`src/rtl/loop_track_scheduler.sv`:
```
// loop_track_scheduler: per-sample RAM sequencer for a two-track looper.
// Each tick reads track 0, reads track 1, optionally writes the live
// sample, then emits the saturated mix and advances the loop position.
// Ports:
//   clk, rst_n (sync, active-low)
//   sample_tick, rec_en, rec_track, clr, sig_in : control and live audio
//   mem_req/we/addr/wdata, mem_rdata, mem_ack  : RAM controller handshake
//   sig_out, sample_valid                      : mixed audio output
//   loop_len, overrun, busy                    : status
module loop_track_scheduler #(
  parameter int ADDR_W = 23,
  parameter int LEN_W  = 20
) (
  input  logic                     clk,
  input  logic                     rst_n,
  input  logic                     sample_tick,
  input  logic                     rec_en,
  input  logic                     rec_track,
  input  logic                     clr,
  input  logic signed [15:0]       sig_in,
  output logic                     mem_req,
  output logic                     mem_we,
  output logic [ADDR_W-1:0]        mem_addr,
  output logic [15:0]              mem_wdata,
  input  logic [15:0]              mem_rdata,
  input  logic                     mem_ack,
  output logic signed [15:0]       sig_out,
  output logic                     sample_valid,
  output logic [LEN_W-1:0]         loop_len,
  output logic                     overrun,
  output logic                     busy
);

  typedef enum logic [2:0] {
    IDLE, RD0, RD1, WR, OUT
  } state_t;

  localparam logic [LEN_W-1:0] LEN_MAX = '1;
  localparam logic [LEN_W-1:0] ONE = LEN_W'(1);

  state_t            state;
  logic [LEN_W-1:0]  pos;
  logic [LEN_W-1:0]  pos_inc;
  logic [LEN_W-1:0]  eff_len;
  logic [LEN_W-1:0]  eff_pos;
  logic signed [15:0] cap_sig;
  logic signed [15:0] s0;
  logic signed [15:0] s1;
  logic              cap_rec;
  logic              cap_trk;
  logic              clr_pend;
  logic              play;

  assign busy    = (state != IDLE);
  assign play    = (loop_len != '0);
  assign pos_inc = pos + ONE;
  // A clr arriving with a tick in IDLE wins, so the tick sees define mode.
  assign eff_len = clr ? '0 : loop_len;
  assign eff_pos = clr ? '0 : pos;

  function automatic logic [ADDR_W-1:0] addr_of(
    input logic             trk,
    input logic [LEN_W-1:0] p
  );
    logic [ADDR_W-1:0] a;
    a = '0;
    a[LEN_W-1:0] = p;
    a[ADDR_W-1] = trk;
    return a;
  endfunction

  function automatic logic signed [15:0] sat16(
    input logic signed [15:0] a,
    input logic signed [15:0] b
  );
    logic signed [16:0] sum;
    sum = $signed({a[15], a}) + $signed({b[15], b});
    if (sum[16] != sum[15])
      return sum[16] ? 16'sh8000 : 16'sh7fff;
    return sum[15:0];
  endfunction

  always_ff @(posedge clk) begin
    if (!rst_n) begin
      state        <= IDLE;
      pos          <= '0;
      loop_len     <= '0;
      cap_sig      <= '0;
      cap_rec      <= 1'b0;
      cap_trk      <= 1'b0;
      s0           <= '0;
      s1           <= '0;
      clr_pend     <= 1'b0;
      mem_req      <= 1'b0;
      mem_we       <= 1'b0;
      mem_addr     <= '0;
      mem_wdata    <= '0;
      sig_out      <= '0;
      sample_valid <= 1'b0;
      overrun      <= 1'b0;
    end else begin
      sample_valid <= 1'b0;
      if (sample_tick && state != IDLE)
        overrun <= 1'b1;
      if (clr && state != IDLE)
        clr_pend <= 1'b1;

      unique case (state)
        IDLE: begin
          if (clr) begin
            loop_len <= '0;
            pos      <= '0;
          end
          if (sample_tick) begin
            cap_sig <= sig_in;
            cap_rec <= rec_en;
            cap_trk <= rec_track;
            if (eff_len != '0) begin
              state <= RD0;
            end else if (rec_en) begin
              state <= WR;
            end else if (eff_pos != '0) begin
              // Closing the loop: play position 0 on this same tick.
              loop_len <= eff_pos;
              pos      <= '0;
              state    <= RD0;
            end else begin
              state <= OUT;
            end
          end
        end

        // Each access state raises its request one cycle after entry,
        // which guarantees an idle cycle between back-to-back accesses.
        RD0: begin
          if (!mem_req) begin
            mem_req  <= 1'b1;
            mem_we   <= 1'b0;
            mem_addr <= addr_of(1'b0, pos);
          end else if (mem_ack) begin
            s0      <= mem_rdata;
            mem_req <= 1'b0;
            state   <= RD1;
          end
        end

        RD1: begin
          if (!mem_req) begin
            mem_req  <= 1'b1;
            mem_we   <= 1'b0;
            mem_addr <= addr_of(1'b1, pos);
          end else if (mem_ack) begin
            s1      <= mem_rdata;
            mem_req <= 1'b0;
            if (cap_rec) begin
              state <= WR;
            end else begin
              state        <= OUT;
              sample_valid <= 1'b1;
              sig_out      <= sat16(s0, mem_rdata);
            end
          end
        end

        WR: begin
          if (!mem_req) begin
            mem_req   <= 1'b1;
            mem_we    <= 1'b1;
            mem_addr  <= addr_of(cap_trk, pos);
            mem_wdata <= cap_sig;
          end else if (mem_ack) begin
            mem_req      <= 1'b0;
            mem_we       <= 1'b0;
            state        <= OUT;
            sample_valid <= 1'b1;
            sig_out      <= play ? sat16(s0, s1) : cap_sig;
          end
        end

        OUT: begin
          if (!sample_valid) begin
            // Entered without any access: emit the monitor sample now.
            sample_valid <= 1'b1;
            sig_out      <= cap_sig;
          end else begin
            state    <= IDLE;
            clr_pend <= 1'b0;
            if (clr || clr_pend) begin
              loop_len <= '0;
              pos      <= '0;
            end else if (play) begin
              pos <= (pos == loop_len - ONE) ? '0 : pos_inc;
            end else if (cap_rec) begin
              if (pos_inc == LEN_MAX) begin
                loop_len <= LEN_MAX;
                pos      <= '0;
              end else begin
                pos <= pos_inc;
              end
            end
          end
        end

        default: state <= IDLE;
      endcase
    end
  end

endmodule

```
`config.mk`:
```
export PLATFORM = ihp-sg13g2
export DESIGN_NAME = loop_track_scheduler
export DESIGN_NICKNAME = d
export VERILOG_FILES = /design/src/rtl/loop_track_scheduler.sv
export SDC_FILE = /design/constraint.sdc
export NUM_CORES = 1
export LEC_CHECK = 0
export BUFFER_PORTS_ARGS = -buffer_cell sg13g2_buf_2
export CORE_MARGIN = 20
export CORE_UTILIZATION = 50
export CTS_CLUSTER_SIZE = 5
export DETAILED_ROUTE_END_ITERATION = 10
export PLACE_DENSITY = 0.74
export REMOVE_ABC_BUFFERS = 1
export SYNTH_ARGS = -nofsm -noshare
export SYNTH_HDL_FRONTEND = slang
export SYNTH_SLANG_ARGS = --single-unit
```
`constraint.sdc`:
```
create_clock -name clk -period 2 [get_ports clk]
set_clock_uncertainty 0.1 [all_clocks]
set_input_delay 0.1 -clock clk [delete_from_list [all_inputs] [get_ports clk]]
set_output_delay 0.1 -clock clk [all_outputs]
set_load 0.01 [all_outputs]
```
### After elaboration in Yosys (flattened, before gate mapping)

Index checks and enable logic that the tools add are counted.

| cells by class | value |
|---|---|
| $add $sub $neg | 4 |
| equality and inequality tests | 27 |
| muxes and demuxes | 81 |
| bitwise logic cells | 1 |
| reductions and logical operators | 24 |

Operators by type and width:

| kind | count |
|---|---|
| $mux W20 | 21 |
| $mux W16 | 13 |
| $pmux W20 S2 | 2 |
| $mux W23 | 3 |
| $pmux W23 S3 | 1 |
| $reduce_bool A20 Y1 | 3 |
| $pmux W16 S3 | 1 |
| $mux W3 | 12 |
| $add A16 B16 Y17 | 2 |
| $ne A2 B2 Y1 const B | 14 |
| $mux W1 | 25 |
| $add A20 B1 Y20 const B | 1 |
| $eq A20 B20 Y1 | 1 |
| $eq A20 B20 Y1 const B | 1 |
| $sub A20 B1 Y20 const B | 1 |
| $pmux W3 S5 | 1 |
| $ne A3 B3 Y1 const B | 4 |
| $reduce_and A3 Y1 | 4 |
| $reduce_bool A3 Y1 | 3 |
| $reduce_and A8 Y1 | 1 |
| $reduce_and A7 Y1 | 1 |
| $eq A3 B2 Y1 const B | 2 |
| $reduce_and A5 Y1 | 1 |
| $ne A4 B4 Y1 const B | 1 |
| 14 further kinds | 18 |

| storage, ports and cells | value |
|---|---|
| bits in registers | 153 |
| input bits | 39 |
| output and inout bits | 80 |
| word-level logic and storage cells | 153 |

### Longest topological paths before layout

Gate-level depths: netlist (run 1).

| depth | value |
|---|---|
| depth in word-level cells | 13 |
| depth in mapped cells | 15 |
| depth with buffers taken out | 10 |

### Worst setup path before layout (run 1)

No wires, ideal clock.

| path | value |
|---|---|
| kind | register to register |
| start | reg loop_len[0] |
| end | reg pos[10] |
| library setup time | 122 ps |
| arrival | 1935 ps |
| data required time | 1778 ps |
| slack | -157 ps |
| stages on the path, launching flop included | 14 |
| path buffers | 3 |
| clock period less this slack | 2157 ps |
| cells stage by stage | dfrbpq_1 buf_4 nor4_2 and3_2 nand4_1 o21ai_1 xnor2_1 or4_1 nor4_2 or4_1 buf_8 buf_16 o21ai_1 mux2_1 |

| on the way | value |
|---|---|
| longest elaborated chain between the ends | 7 |

Ends and longest elaborated chain:

| element | RTL line | text |
|---|---|---|
| start, declared | 29 | `output logic [LEN_W-1:0] loop_len,` |
| start signal, assigned | 124 | `loop_len <= eff_pos;` |
| $sub A20 B1 Y20 | 192 | `pos <= (pos == loop_len - ONE) ? '0 : pos_inc;` |
| $eq A20 B20 Y1 | 192 |  |
| $mux W20 | 192 |  |
| $mux W20 | 191 | `end else if (play) begin` |
| $mux W20 | 188 | `if (clr \|\| clr_pend) begin` |
| $mux W20 | 181 | `if (!sample_valid) begin` |
| $pmux W20 S2 | 108 | `unique case (state)` |
| end signal, assigned | 192 |  |
| end signal, assigned | 198 | `pos <= pos_inc;` |
| end, declared | 42 | `logic [LEN_W-1:0] pos;` |

Several ways; a longest one is shown, not always the timed one. The select of a mux whose other input is x is not followed.
A chain may end at the register's enable or synchronous reset.

### Final worst setup path (run 1)

| path | value |
|---|---|
| start | reg loop_len[0] |
| end | reg pos[4] |

Same word-level chain as after synthesis.

==> flow_metrics.env, run 1 <==
export IMPL_fin_setup_tns_ns=-1.52
export IMPL_num_rows=49
export IMPL_mostFrequentLayoutCells="tiehi, buf_1, a21oi_1, buf_2, dfrbpq_1"
export IMPL_ir_worst_vdd_uv=18500
export IMPL_die_height_um=229
export IMPL_cpPeakStageDelay_ns=0.22
export IMPL_worst_path_stages=12
export IMPL_report_final_slew_viol_count=0
export IMPL_num_antenna_cells=0
export IMPL_core_mm2=0.0349
export IMPL_max_cap_violations=0
export IMPL_io_pin_count=119
export IMPL_endpoint_kind="flop"
export IMPL_r2r_cells=12
export IMPL_multi_input_comb_area_mm2=0.00931
export IMPL_via_count=9633
export IMPL_period_share_pct=106
export IMPL_cts_root_buf="buf_8"
export IMPL_worstPathRequired_ns=2.15
export IMPL_power_w=0.0129
export IMPL_netlist_instances=1220
export IMPL_slowest_stage="and3_2"
export IMPL_clock_sinks=151
export IMPL_syn_to_final_growth_pct=27.8
export IMPL_ys_flop_type="dfrbpq_1"
export IMPL_finalCriticalPeriod_ns=2.12
export IMPL_numPortBuffers=116
export IMPL_h_tree_depth=5
export IMPL_grt_pass1_wl_mm=61.4
export IMPL_drive_gt1_share_pct=14.9
export IMPL_grt_max_degree=17
export IMPL_ys_seq_area_share_pct=41.5
export IMPL_whs_path_depth=2
export IMPL_hold_viol_final=0
export IMPL_cts_tree="done"
export IMPL_synth_area_mm2=0.0178
export IMPL_avgSynthCellArea_um2=14.6
export IMPL_antenna_found_initial=0
export IMPL_grt_pass1_vias=9510
export IMPL_path_clk_slew_ns=0.03
export IMPL_final_common_cell="tiehi"
export IMPL_grt_overflow=0
export IMPL_first_pass_iters=5
export IMPL_cp_max_fo=8
export IMPL_critPathKind="flop to flop"
export IMPL_failed_checks="max-fanout violations, negative setup slack"
export IMPL_cp_cell_sequence="nor4_2 -> and3_2 -> buf_1 -> buf_1 -> nand3_1 -> nor4_1 -> nor3_2 -> nor4_2 -> or4_1 -> buf_4 -> o21ai_1 -> mux2_1"
export IMPL_setup_viol=40
export IMPL_path_delay_family="simple AND/OR/NAND/NOR gates"
export IMPL_yosys_register_bits=151
export IMPL_crit_buf_inv=3
export IMPL_grt_usage_pct=9.95
export IMPL_tightest_slew_ns=0.510
export IMPL_setup_ws_ns=-0.116
export IMPL_rsz0062_at_grt="yes"
export IMPL_min_path_type="flop to flop"
export IMPL_via_per_inst=5.86
export IMPL_cts_made_buffers=49
export IMPL_drc=0
export IMPL_wirelength_mm=40.1
export IMPL_slew_headroom_pct=79.7
export IMPL_place_congestion=0.494
export IMPL_drt_iter0_markers=550
export IMPL_regArea_mm2=0.00742
export IMPL_ys_warn_count=1
export IMPL_cp_arrival_ns=2.27
export IMPL_tapCellCount=0
export IMPL_nets=1677
export IMPL_clockBufferDepth=3
export IMPL_nFillCells=1814
export IMPL_outcome="complete, but fails checks"
export IMPL_dp_hpwl_mm=30.6
export IMPL_die_w_um=229
export IMPL_final_antenna_net_count=0
export IMPL_leakage_nw=896
export IMPL_fmax_mhz=473
export IMPL_clock_latency_ns=0.38
export IMPL_start_util_pct=51.0
export IMPL_wire_per_inst_um=24.4
export IMPL_start_kind="flop"
export IMPL_power_density_mw_per_mm2=567
export IMPL_drv_fanout=1
export IMPL_die_area_mm2=0.0524
export IMPL_yosysUniqueCellTypes=35
-- cell type report --
class                           count  share of cell area [%]
Multi-Input combinational cell    907                    40.9
Sequential cell                   151                    32.5
Timing Repair Buffer              339                    14.0
Clock buffer                       49                    6.60
Tie cell                          153                    4.87
Inverter                           37                   0.884
Clock inverter                      9                   0.215
-- what timing repair did --
| item | CTS | global route |
|---|---|---|
| endpoints found under the setup margin | 40 | 58 |
| setup buffers | 6 | 20 |
| gates cloned | 0 | 0 |
| pin swaps | 8 | 9 |
| hold endpoints to repair | 62 | 0 |
| resized for setup | 16 | 42 |
| hold buffers | 38 | 0 |
-- registers in the layout, summed over array words and instances, names as in the netlist, 16 cells and up --
register	count
s1	16
sig_out	16
mem_wdata	16
mem_addr	21
pos	20
s0	16
loop_len	20
cap_sig	16
-- Yosys cell counts (all sizes together) (3+ instances only) --
library cell  number  area share, %
a21o              39            2.8
a21oi            146            7.4
a221oi            24            2.0
a22oi             18            1.1
and2              61            3.1
and3               3           0.21
and4               6           0.49
buf              123            5.9
dfrbpq           151             41
inv               37            1.1
mux2              41            4.2
nand2            108            4.4
nand2b            34            1.7
nand3             21            1.1
nand3b             7           0.50
nand4             11           0.67
nor2              94            3.8
nor2b             17           0.87
nor3              40            2.1
nor4              22            1.7
o21ai            118            6.0
or2               16           0.81
or3               11           0.78
or4                3           0.24
xnor2             47            3.8
xor2              20            1.6
-- logic make-up after synthesis --
| kind of cell | share of synthesized area [%] |
|---|---|
| buf+inv | 7.04 |
| xor+xnor | 5.46 |
| flops | 41.5 |
| compound gates | 19.3 |
| other cells | 0.0814 |
| simple gates | 22.5 |
| mux | 4.17 |
-- power by group --
part           internal, W  switching, W
clock              0.00238       0.00108
sequential         0.00471      0.000252
combinational      0.00199       0.00251
total              0.00909       0.00384
-- final timing paths --
check              startpoint  endpoint  slack [ns]
setup / recovery  loop_len[0]    pos[4]       -0.12
hold / removal       clr_pend  clr_pend        0.19
setup reg to reg  loop_len[0]    pos[4]       -0.12
hold reg to reg      clr_pend  clr_pend        0.19
-- tightest hold or removal path, delay by kind of cell (launching register included) --
family | cells | cell delay (ns)
simple gates | 1 | 0.03
flops | 1 | 0.18
compound gates | 1 | 0.04
-- per-layer routing --
layer   vias to the layer above  routed length (um)  GRT usage [%]
Metal1                     5004                   -              -
Metal3                      256               18200           16.3
Metal2                     4369               20400           24.1
Metal4                        4                1500          0.236
Metal5                        -                  17              0
-- metrics by stage --
step	cell area [um2]	setup WS, ns	util (%)	hold slack (ns)	cells
finish	22800	-0.116	65.2	0.187	1645
global route	22800	-0.221	65.2	0.208	1645
CTS	22500	-0.0734	64.4	0.184	1626
detailed placement	20200	-0.104	57.7	0.178	1525
global placement	20200	-0.0278	57.7	0.175	1525
floorplan	17900	-0.584	-	0.0865	1248
Power figures use the tool's default switching activity.
==> run 2, diff against run 1 <==
REMOVE_ABC_BUFFERS = unset   (was 1)
==> run 2 against run 1 <==
  * The flow still finishes with violations (max-fanout violations, negative setup slack)
  * Power grew 0.17%
  * Clock power hardly changed
  * First-iteration DRC count rose by 5.6%
  * Clock-buffer cell count did not move
==> flow_metrics.env, run 2 (synthesis gave the netlist of run 1 again) <==
export IMPL_antenna_found_initial=0
export IMPL_die_area_mm2=0.0524
export IMPL_mostFrequentLayoutCells="buf_1, tiehi, dfrbpq_1, buf_2, a21oi_1"
export IMPL_r2r_cells=11
export IMPL_num_antenna_cells=0
export IMPL_cts_tree="done"
export IMPL_die_w_um=229
export IMPL_top_regs="mem_addr x21, loop_len x20, pos x20"
export IMPL_ir_worst_vdd_uv=13300
export IMPL_cts_made_buffers=49
export IMPL_wire_per_inst_um=24.7
export IMPL_core_mm2=0.0349
export IMPL_clock_latency_ns=0.38
export IMPL_nFillCells=1787
export IMPL_tightest_slew_ns=0.407
export IMPL_finalCriticalPeriod_ns=2.11
export IMPL_rsz0062_at_grt="yes"
export IMPL_grt_pass1_vias=9506
export IMPL_final_common_cell="buf_1"
export IMPL_die_height_um=229
export IMPL_fin_util_pct=65.9
export IMPL_io_pin_count=119
export IMPL_grt_pass1_wl_mm=63.3
export IMPL_grt_max_degree=17
export IMPL_fin_setup_tns_ns=-1.52
export IMPL_cts_root_buf="buf_8"
export IMPL_min_from="mem_rdata[1]"
export IMPL_worstPathRequired_ns=2.15
export IMPL_via_count=9842
export IMPL_whs_path_depth=3
export IMPL_num_rows=49
export IMPL_place_congestion=0.519
export IMPL_cp_max_fo=5
export IMPL_fmax_mhz=475
export IMPL_setup_ws_ns=-0.106
export IMPL_start_kind="flop"
export IMPL_clock_sinks=151
export IMPL_numPortBuffers=116
export IMPL_wirelength_mm=41.2
export IMPL_fin_area_mm2=0.0230
export IMPL_cp_arrival_ns=2.26
export IMPL_grt_overflow=0
export IMPL_critPathKind="flop to flop"
export IMPL_tapCellCount=0
export IMPL_outcome="complete, but fails checks"
export IMPL_start_util_pct=51.0
export IMPL_h_tree_depth=5
export IMPL_max_cap_violations=0
export IMPL_path_clk_slew_ns=0.03
export IMPL_placed_cell_area_mm2=0.0204
export IMPL_min_path_type="input pin to flop"
export IMPL_top_register="mem_addr"
export IMPL_nets=1702
export IMPL_reg2reg_slack_ns=-0.11
export IMPL_failed_checks="max-fanout violations, negative setup slack"
export IMPL_leakage_nw=881
export IMPL_largest_reg_flops=21
export IMPL_drv_fanout=1
export IMPL_r2r_end="pos[15]"
export IMPL_endpoint_kind="flop"
export IMPL_final_cells=1670
export IMPL_hold_viol_final=0
export IMPL_first_pass_iters=5
export IMPL_hold_path_endpoint="s0[1]"
export IMPL_period_share_pct=105
export IMPL_syn_to_final_growth_pct=29.2
export IMPL_dp_hpwl_mm=31.7
export IMPL_power_density_mw_per_mm2=562
export IMPL_clockBufferDepth=3
export IMPL_drc=0
export IMPL_slew_headroom_pct=83.8
export IMPL_final_antenna_net_count=0
export IMPL_report_final_slew_viol_count=0
export IMPL_drive_gt1_share_pct=15.1
export IMPL_worstReg2RegStart="loop_len[3]"
export IMPL_placed_cells=1546
export IMPL_drt_iter0_markers=581
export IMPL_setup_viol=21
export IMPL_grt_usage_pct=10.3
export IMPL_via_per_inst=5.89
==> run 2: cell count changes in the layout (fill, tap and decap cells not counted), sizes merged <==
| cell | previous run | this run |
|---|---|---|
| buf | 350 | 375 |
| dlygate4sd2 | 0 | 1 |
| dlygate4sd3 | 38 | 37 |
==> run 2: worst max-delay path by stage <==
stage	startpoint	end	slack (ns)	depth (start not counted)
after CTS	loop_len[1]	pos[14]	-0.07	11
after floorplan	loop_len[3]	pos[10]	-0.14	13
after global placement	loop_len[3]	pos[17]	-0.04	11
after detailed placement	loop_len[3]	pos[17]	-0.08	11
after global routing	loop_len[3]	pos[2]	-0.29	11
final	loop_len[3]	pos[15]	-0.11	11
==> run 2: what timing repair did <==
item | CTS | global route
hold endpoints to repair | 60 | 0
setup buffers | 7 | 25
gates cloned | 0 | 0
hold buffers | 38 | 0
gates resized for setup | 9 | 52
pin swaps | 11 | 48
setup endpoints to repair | 26 | 58
==> run 2: through the flow <==
step	hold WS (ns)	power (W)	setup slack, ns
after floorplan	0.106	0.00787	-0.138
after global placement	0.173	0.00914	-0.0377
after detailed placement	0.178	0.00920	-0.0810
after CTS	0.185	0.0128	-0.0696
after global routing	0.0429	0.0136	-0.291
final	0.0334	0.0130	-0.106
==> run 2: critical path, stage by stage, from the launching register on <==
cell	delay (ns)
dfrbpq_2	0.18
nor4_2	0.20
and3_2	0.22
nand4_1	0.12
o21ai_1	0.14
xnor2_1	0.08
or4_1	0.23
nor4_2	0.19
or4_1	0.18
buf_2	0.13
o21ai_1	0.07
a21o_1	0.12
==> run 2: cell type report <==
class | count | area, um2 | area share, %
Multi-Input combinational cell | 907 | 9320 | 40.5
Sequential cell | 151 | 7410 | 32.2
Timing Repair Buffer | 364 | 3430 | 14.9
Clock buffer | 49 | 1500 | 6.53
Tie cell | 153 | 1110 | 4.82
Inverter | 37 | 201 | 0.874
Clock inverter | 9 | 49.0 | 0.213
==> run 2: routing by layer <==
layer	routed length (um)	vias to the layer above	share of wire, %	track usage, %
Metal1	-	5052	-	-
Metal2	22300	4476	54	27.4
Metal3	16600	314	40	14.7
Metal4	2360	0	5.7	0.371
Metal5	0	-	0	0
==> run 2: power breakdown <==
group          switching (W)  internal [W]
clock                0.00107       0.00238
sequential          0.000270       0.00472
combinational        0.00247       0.00204
==> run 3, diff against run 2 <==
PLACE_DENSITY = 0.71   (was 0.74)
clock period = 2.6 ns   (was 2 ns; I/O delays follow)
==> run 3 against run 2 <==
  * The run ends with max-fanout violations unresolved
  * Power down 26%
  * Combinational power down 32%
  * Design area down 5.1%
  * Sequential power down 22%
  * Clock-buffer cell count unchanged
==> flow_metrics.env, run 3 (synthesis gave the netlist of run 1 again) <==
export IMPL_worstReg2RegStart="loop_len[1]"
export IMPL_fin_setup_tns_ns=0
export IMPL_endpoint_kind="flop"
export IMPL_grt_pass1_vias=9133
export IMPL_fmax_mhz=411
export IMPL_largest_reg_flops=21
export IMPL_cp_startpoint="loop_len[1]"
export IMPL_worst_path_stages=10
export IMPL_num_rows=49
export IMPL_placed_cells=1461
export IMPL_grt_pass1_wl_mm=61.7
export IMPL_drc=0
export IMPL_worstPathRequired_ns=2.75
export IMPL_min_from="clr_pend"
export IMPL_cp_arrival_ns=2.58
export IMPL_path_clk_slew_ns=0.03
export IMPL_cts_tree="done"
export IMPL_clock_latency_ns=0.38
export IMPL_outcome="complete, but fails checks"
export IMPL_clock_sinks=151
export IMPL_num_antenna_cells=0
export IMPL_wire_per_inst_um=25.6
export IMPL_core_mm2=0.0349
export IMPL_power_density_mw_per_mm2=440
export IMPL_drv_fanout=1
export IMPL_nFillCells=1854
export IMPL_dp_hpwl_mm=30.8
export IMPL_crit_buf_inv=1
export IMPL_grt_overflow=0
export IMPL_final_cells=1560
export IMPL_io_pin_count=119
export IMPL_syn_to_final_growth_pct=22.5
export IMPL_h_tree_depth=5
export IMPL_r2r_cells=10
export IMPL_fin_hold_ws_ns=0.190
export IMPL_pre_cts_ws_ns=0.210
export IMPL_die_height_um=229
export IMPL_power_w=0.00960
export IMPL_ir_worst_vdd_uv=9910
export IMPL_cts_made_buffers=49
export IMPL_final_antenna_net_count=0
export IMPL_via_count=9373
export IMPL_die_w_um=229
export IMPL_hold_viol_final=0
export IMPL_finalCriticalPeriod_ns=2.43
export IMPL_slowest_stage="or3_1"
export IMPL_cpMostUsedCell="nor4_2"
export IMPL_grt_usage_pct=10.1
export IMPL_mostFrequentLayoutCells="dfrbpq_1, tiehi, a21oi_1"
export IMPL_top_regs="mem_addr x21, loop_len x20, pos x20"
export IMPL_failed_checks="max-fanout violations"
export IMPL_drive_gt1_share_pct=11.4
export IMPL_path_delay_family="simple AND/OR/NAND/NOR gates"
export IMPL_clockBufferDepth=3
export IMPL_cp_cell_sequence="nor4_2 -> and3_2 -> nand4_1 -> or3_1 -> nor4_2 -> nand2b_1 -> or4_1 -> buf_1 -> o21ai_1 -> a21o_1"
export IMPL_cp_max_fo=8
export IMPL_top_register="mem_addr"
export IMPL_report_final_slew_viol_count=0
export IMPL_cts_root_buf="buf_8"
export IMPL_period_share_pct=93.6
export IMPL_max_cap_violations=0
export IMPL_numPortBuffers=116
export IMPL_setup_ws_ns=0.166
export IMPL_critPathKind="flop to flop"
export IMPL_grt_max_degree=17
export IMPL_drt_iter0_markers=606
export IMPL_r2r_end="pos[19]"
export IMPL_cpPeakStageDelay_ns=0.27
export IMPL_reg2reg_slack_ns=0.17
export IMPL_rsz0062_at_grt="no"
export IMPL_start_kind="flop"
export IMPL_die_area_mm2=0.0524
export IMPL_nets=1592
export IMPL_place_congestion=0.513
export IMPL_wirelength_mm=40.0
export IMPL_crit_end="pos[19]"
export IMPL_tightest_slew_ns=0.466
export IMPL_min_path_type="flop to flop"
export IMPL_start_util_pct=51.0
export IMPL_antenna_found_initial=0
export IMPL_setup_viol=0
export IMPL_tapCellCount=0
export IMPL_slew_headroom_pct=81.4
export IMPL_via_per_inst=6.01
export IMPL_leakage_nw=939
export IMPL_first_pass_iters=4
-- run 3: repair_timing --
item / in CTS / in global routing
setup buffers: 0 / 3
gates resized for setup: 0 / 1
endpoints found under the hold margin: 57 / 0
hold buffers: 38 / 0
endpoints found under the setup margin: 0 / 3
-- run 3: report_power, final --
part / internal [W] / total (W) / switching [W]
sequential: 0.00362 / 0.00387 / 0.000243
clock: 0.00183 / 0.00268 / 0.000846
combinational: 0.00129 / 0.00306 / 0.00177
total: 0.00675 / 0.00960 / 0.00286
-- run 3: layout make-up --
cell class	instances	area (um2)	area share (%)
Clock buffer	49	1500	6.89
Clock inverter	9	49.0	0.224
Inverter	37	201	0.922
Multi-Input combinational cell	907	9160	41.9
Sequential cell	151	7400	33.9
Tie cell	153	1110	5.08
Timing Repair Buffer	254	2420	11.1
-- run 3: worst min-delay path by stage --
stage / to / cells after the start
2_1_floorplan: s0[0] / 2
3_3_place_gp: overrun / 2
3_5_place_dp: overrun / 2
4_1_cts: overrun / 2
5_1_grt: clr_pend / 2
6_report: clr_pend / 2
-- run 3: worst min-delay path, stage by stage (launching register included) --
cell      delay (ns)
dfrbpq_1        0.17
a21oi_1         0.05
nor2b_1         0.03
-- run 3: per-stage QoR --
stage	instance area [um2]	utilization (%)
2_1_floorplan	18900	-
3_3_place_gp	19600	56.2
3_5_place_dp	19600	56.2
4_1_cts	21800	62.5
5_1_grt	21800	62.5
6_report	21800	62.5
-- run 3: layer usage --
layer | track usage (%) | vias up | wire [um]
Metal1 | - | 4835 | -
Metal2 | 27.3 | 4216 | 21900
Metal3 | 14.4 | 322 | 16100
Metal4 | 0.135 | 0 | 1970
Metal5 | 0 | - | 0
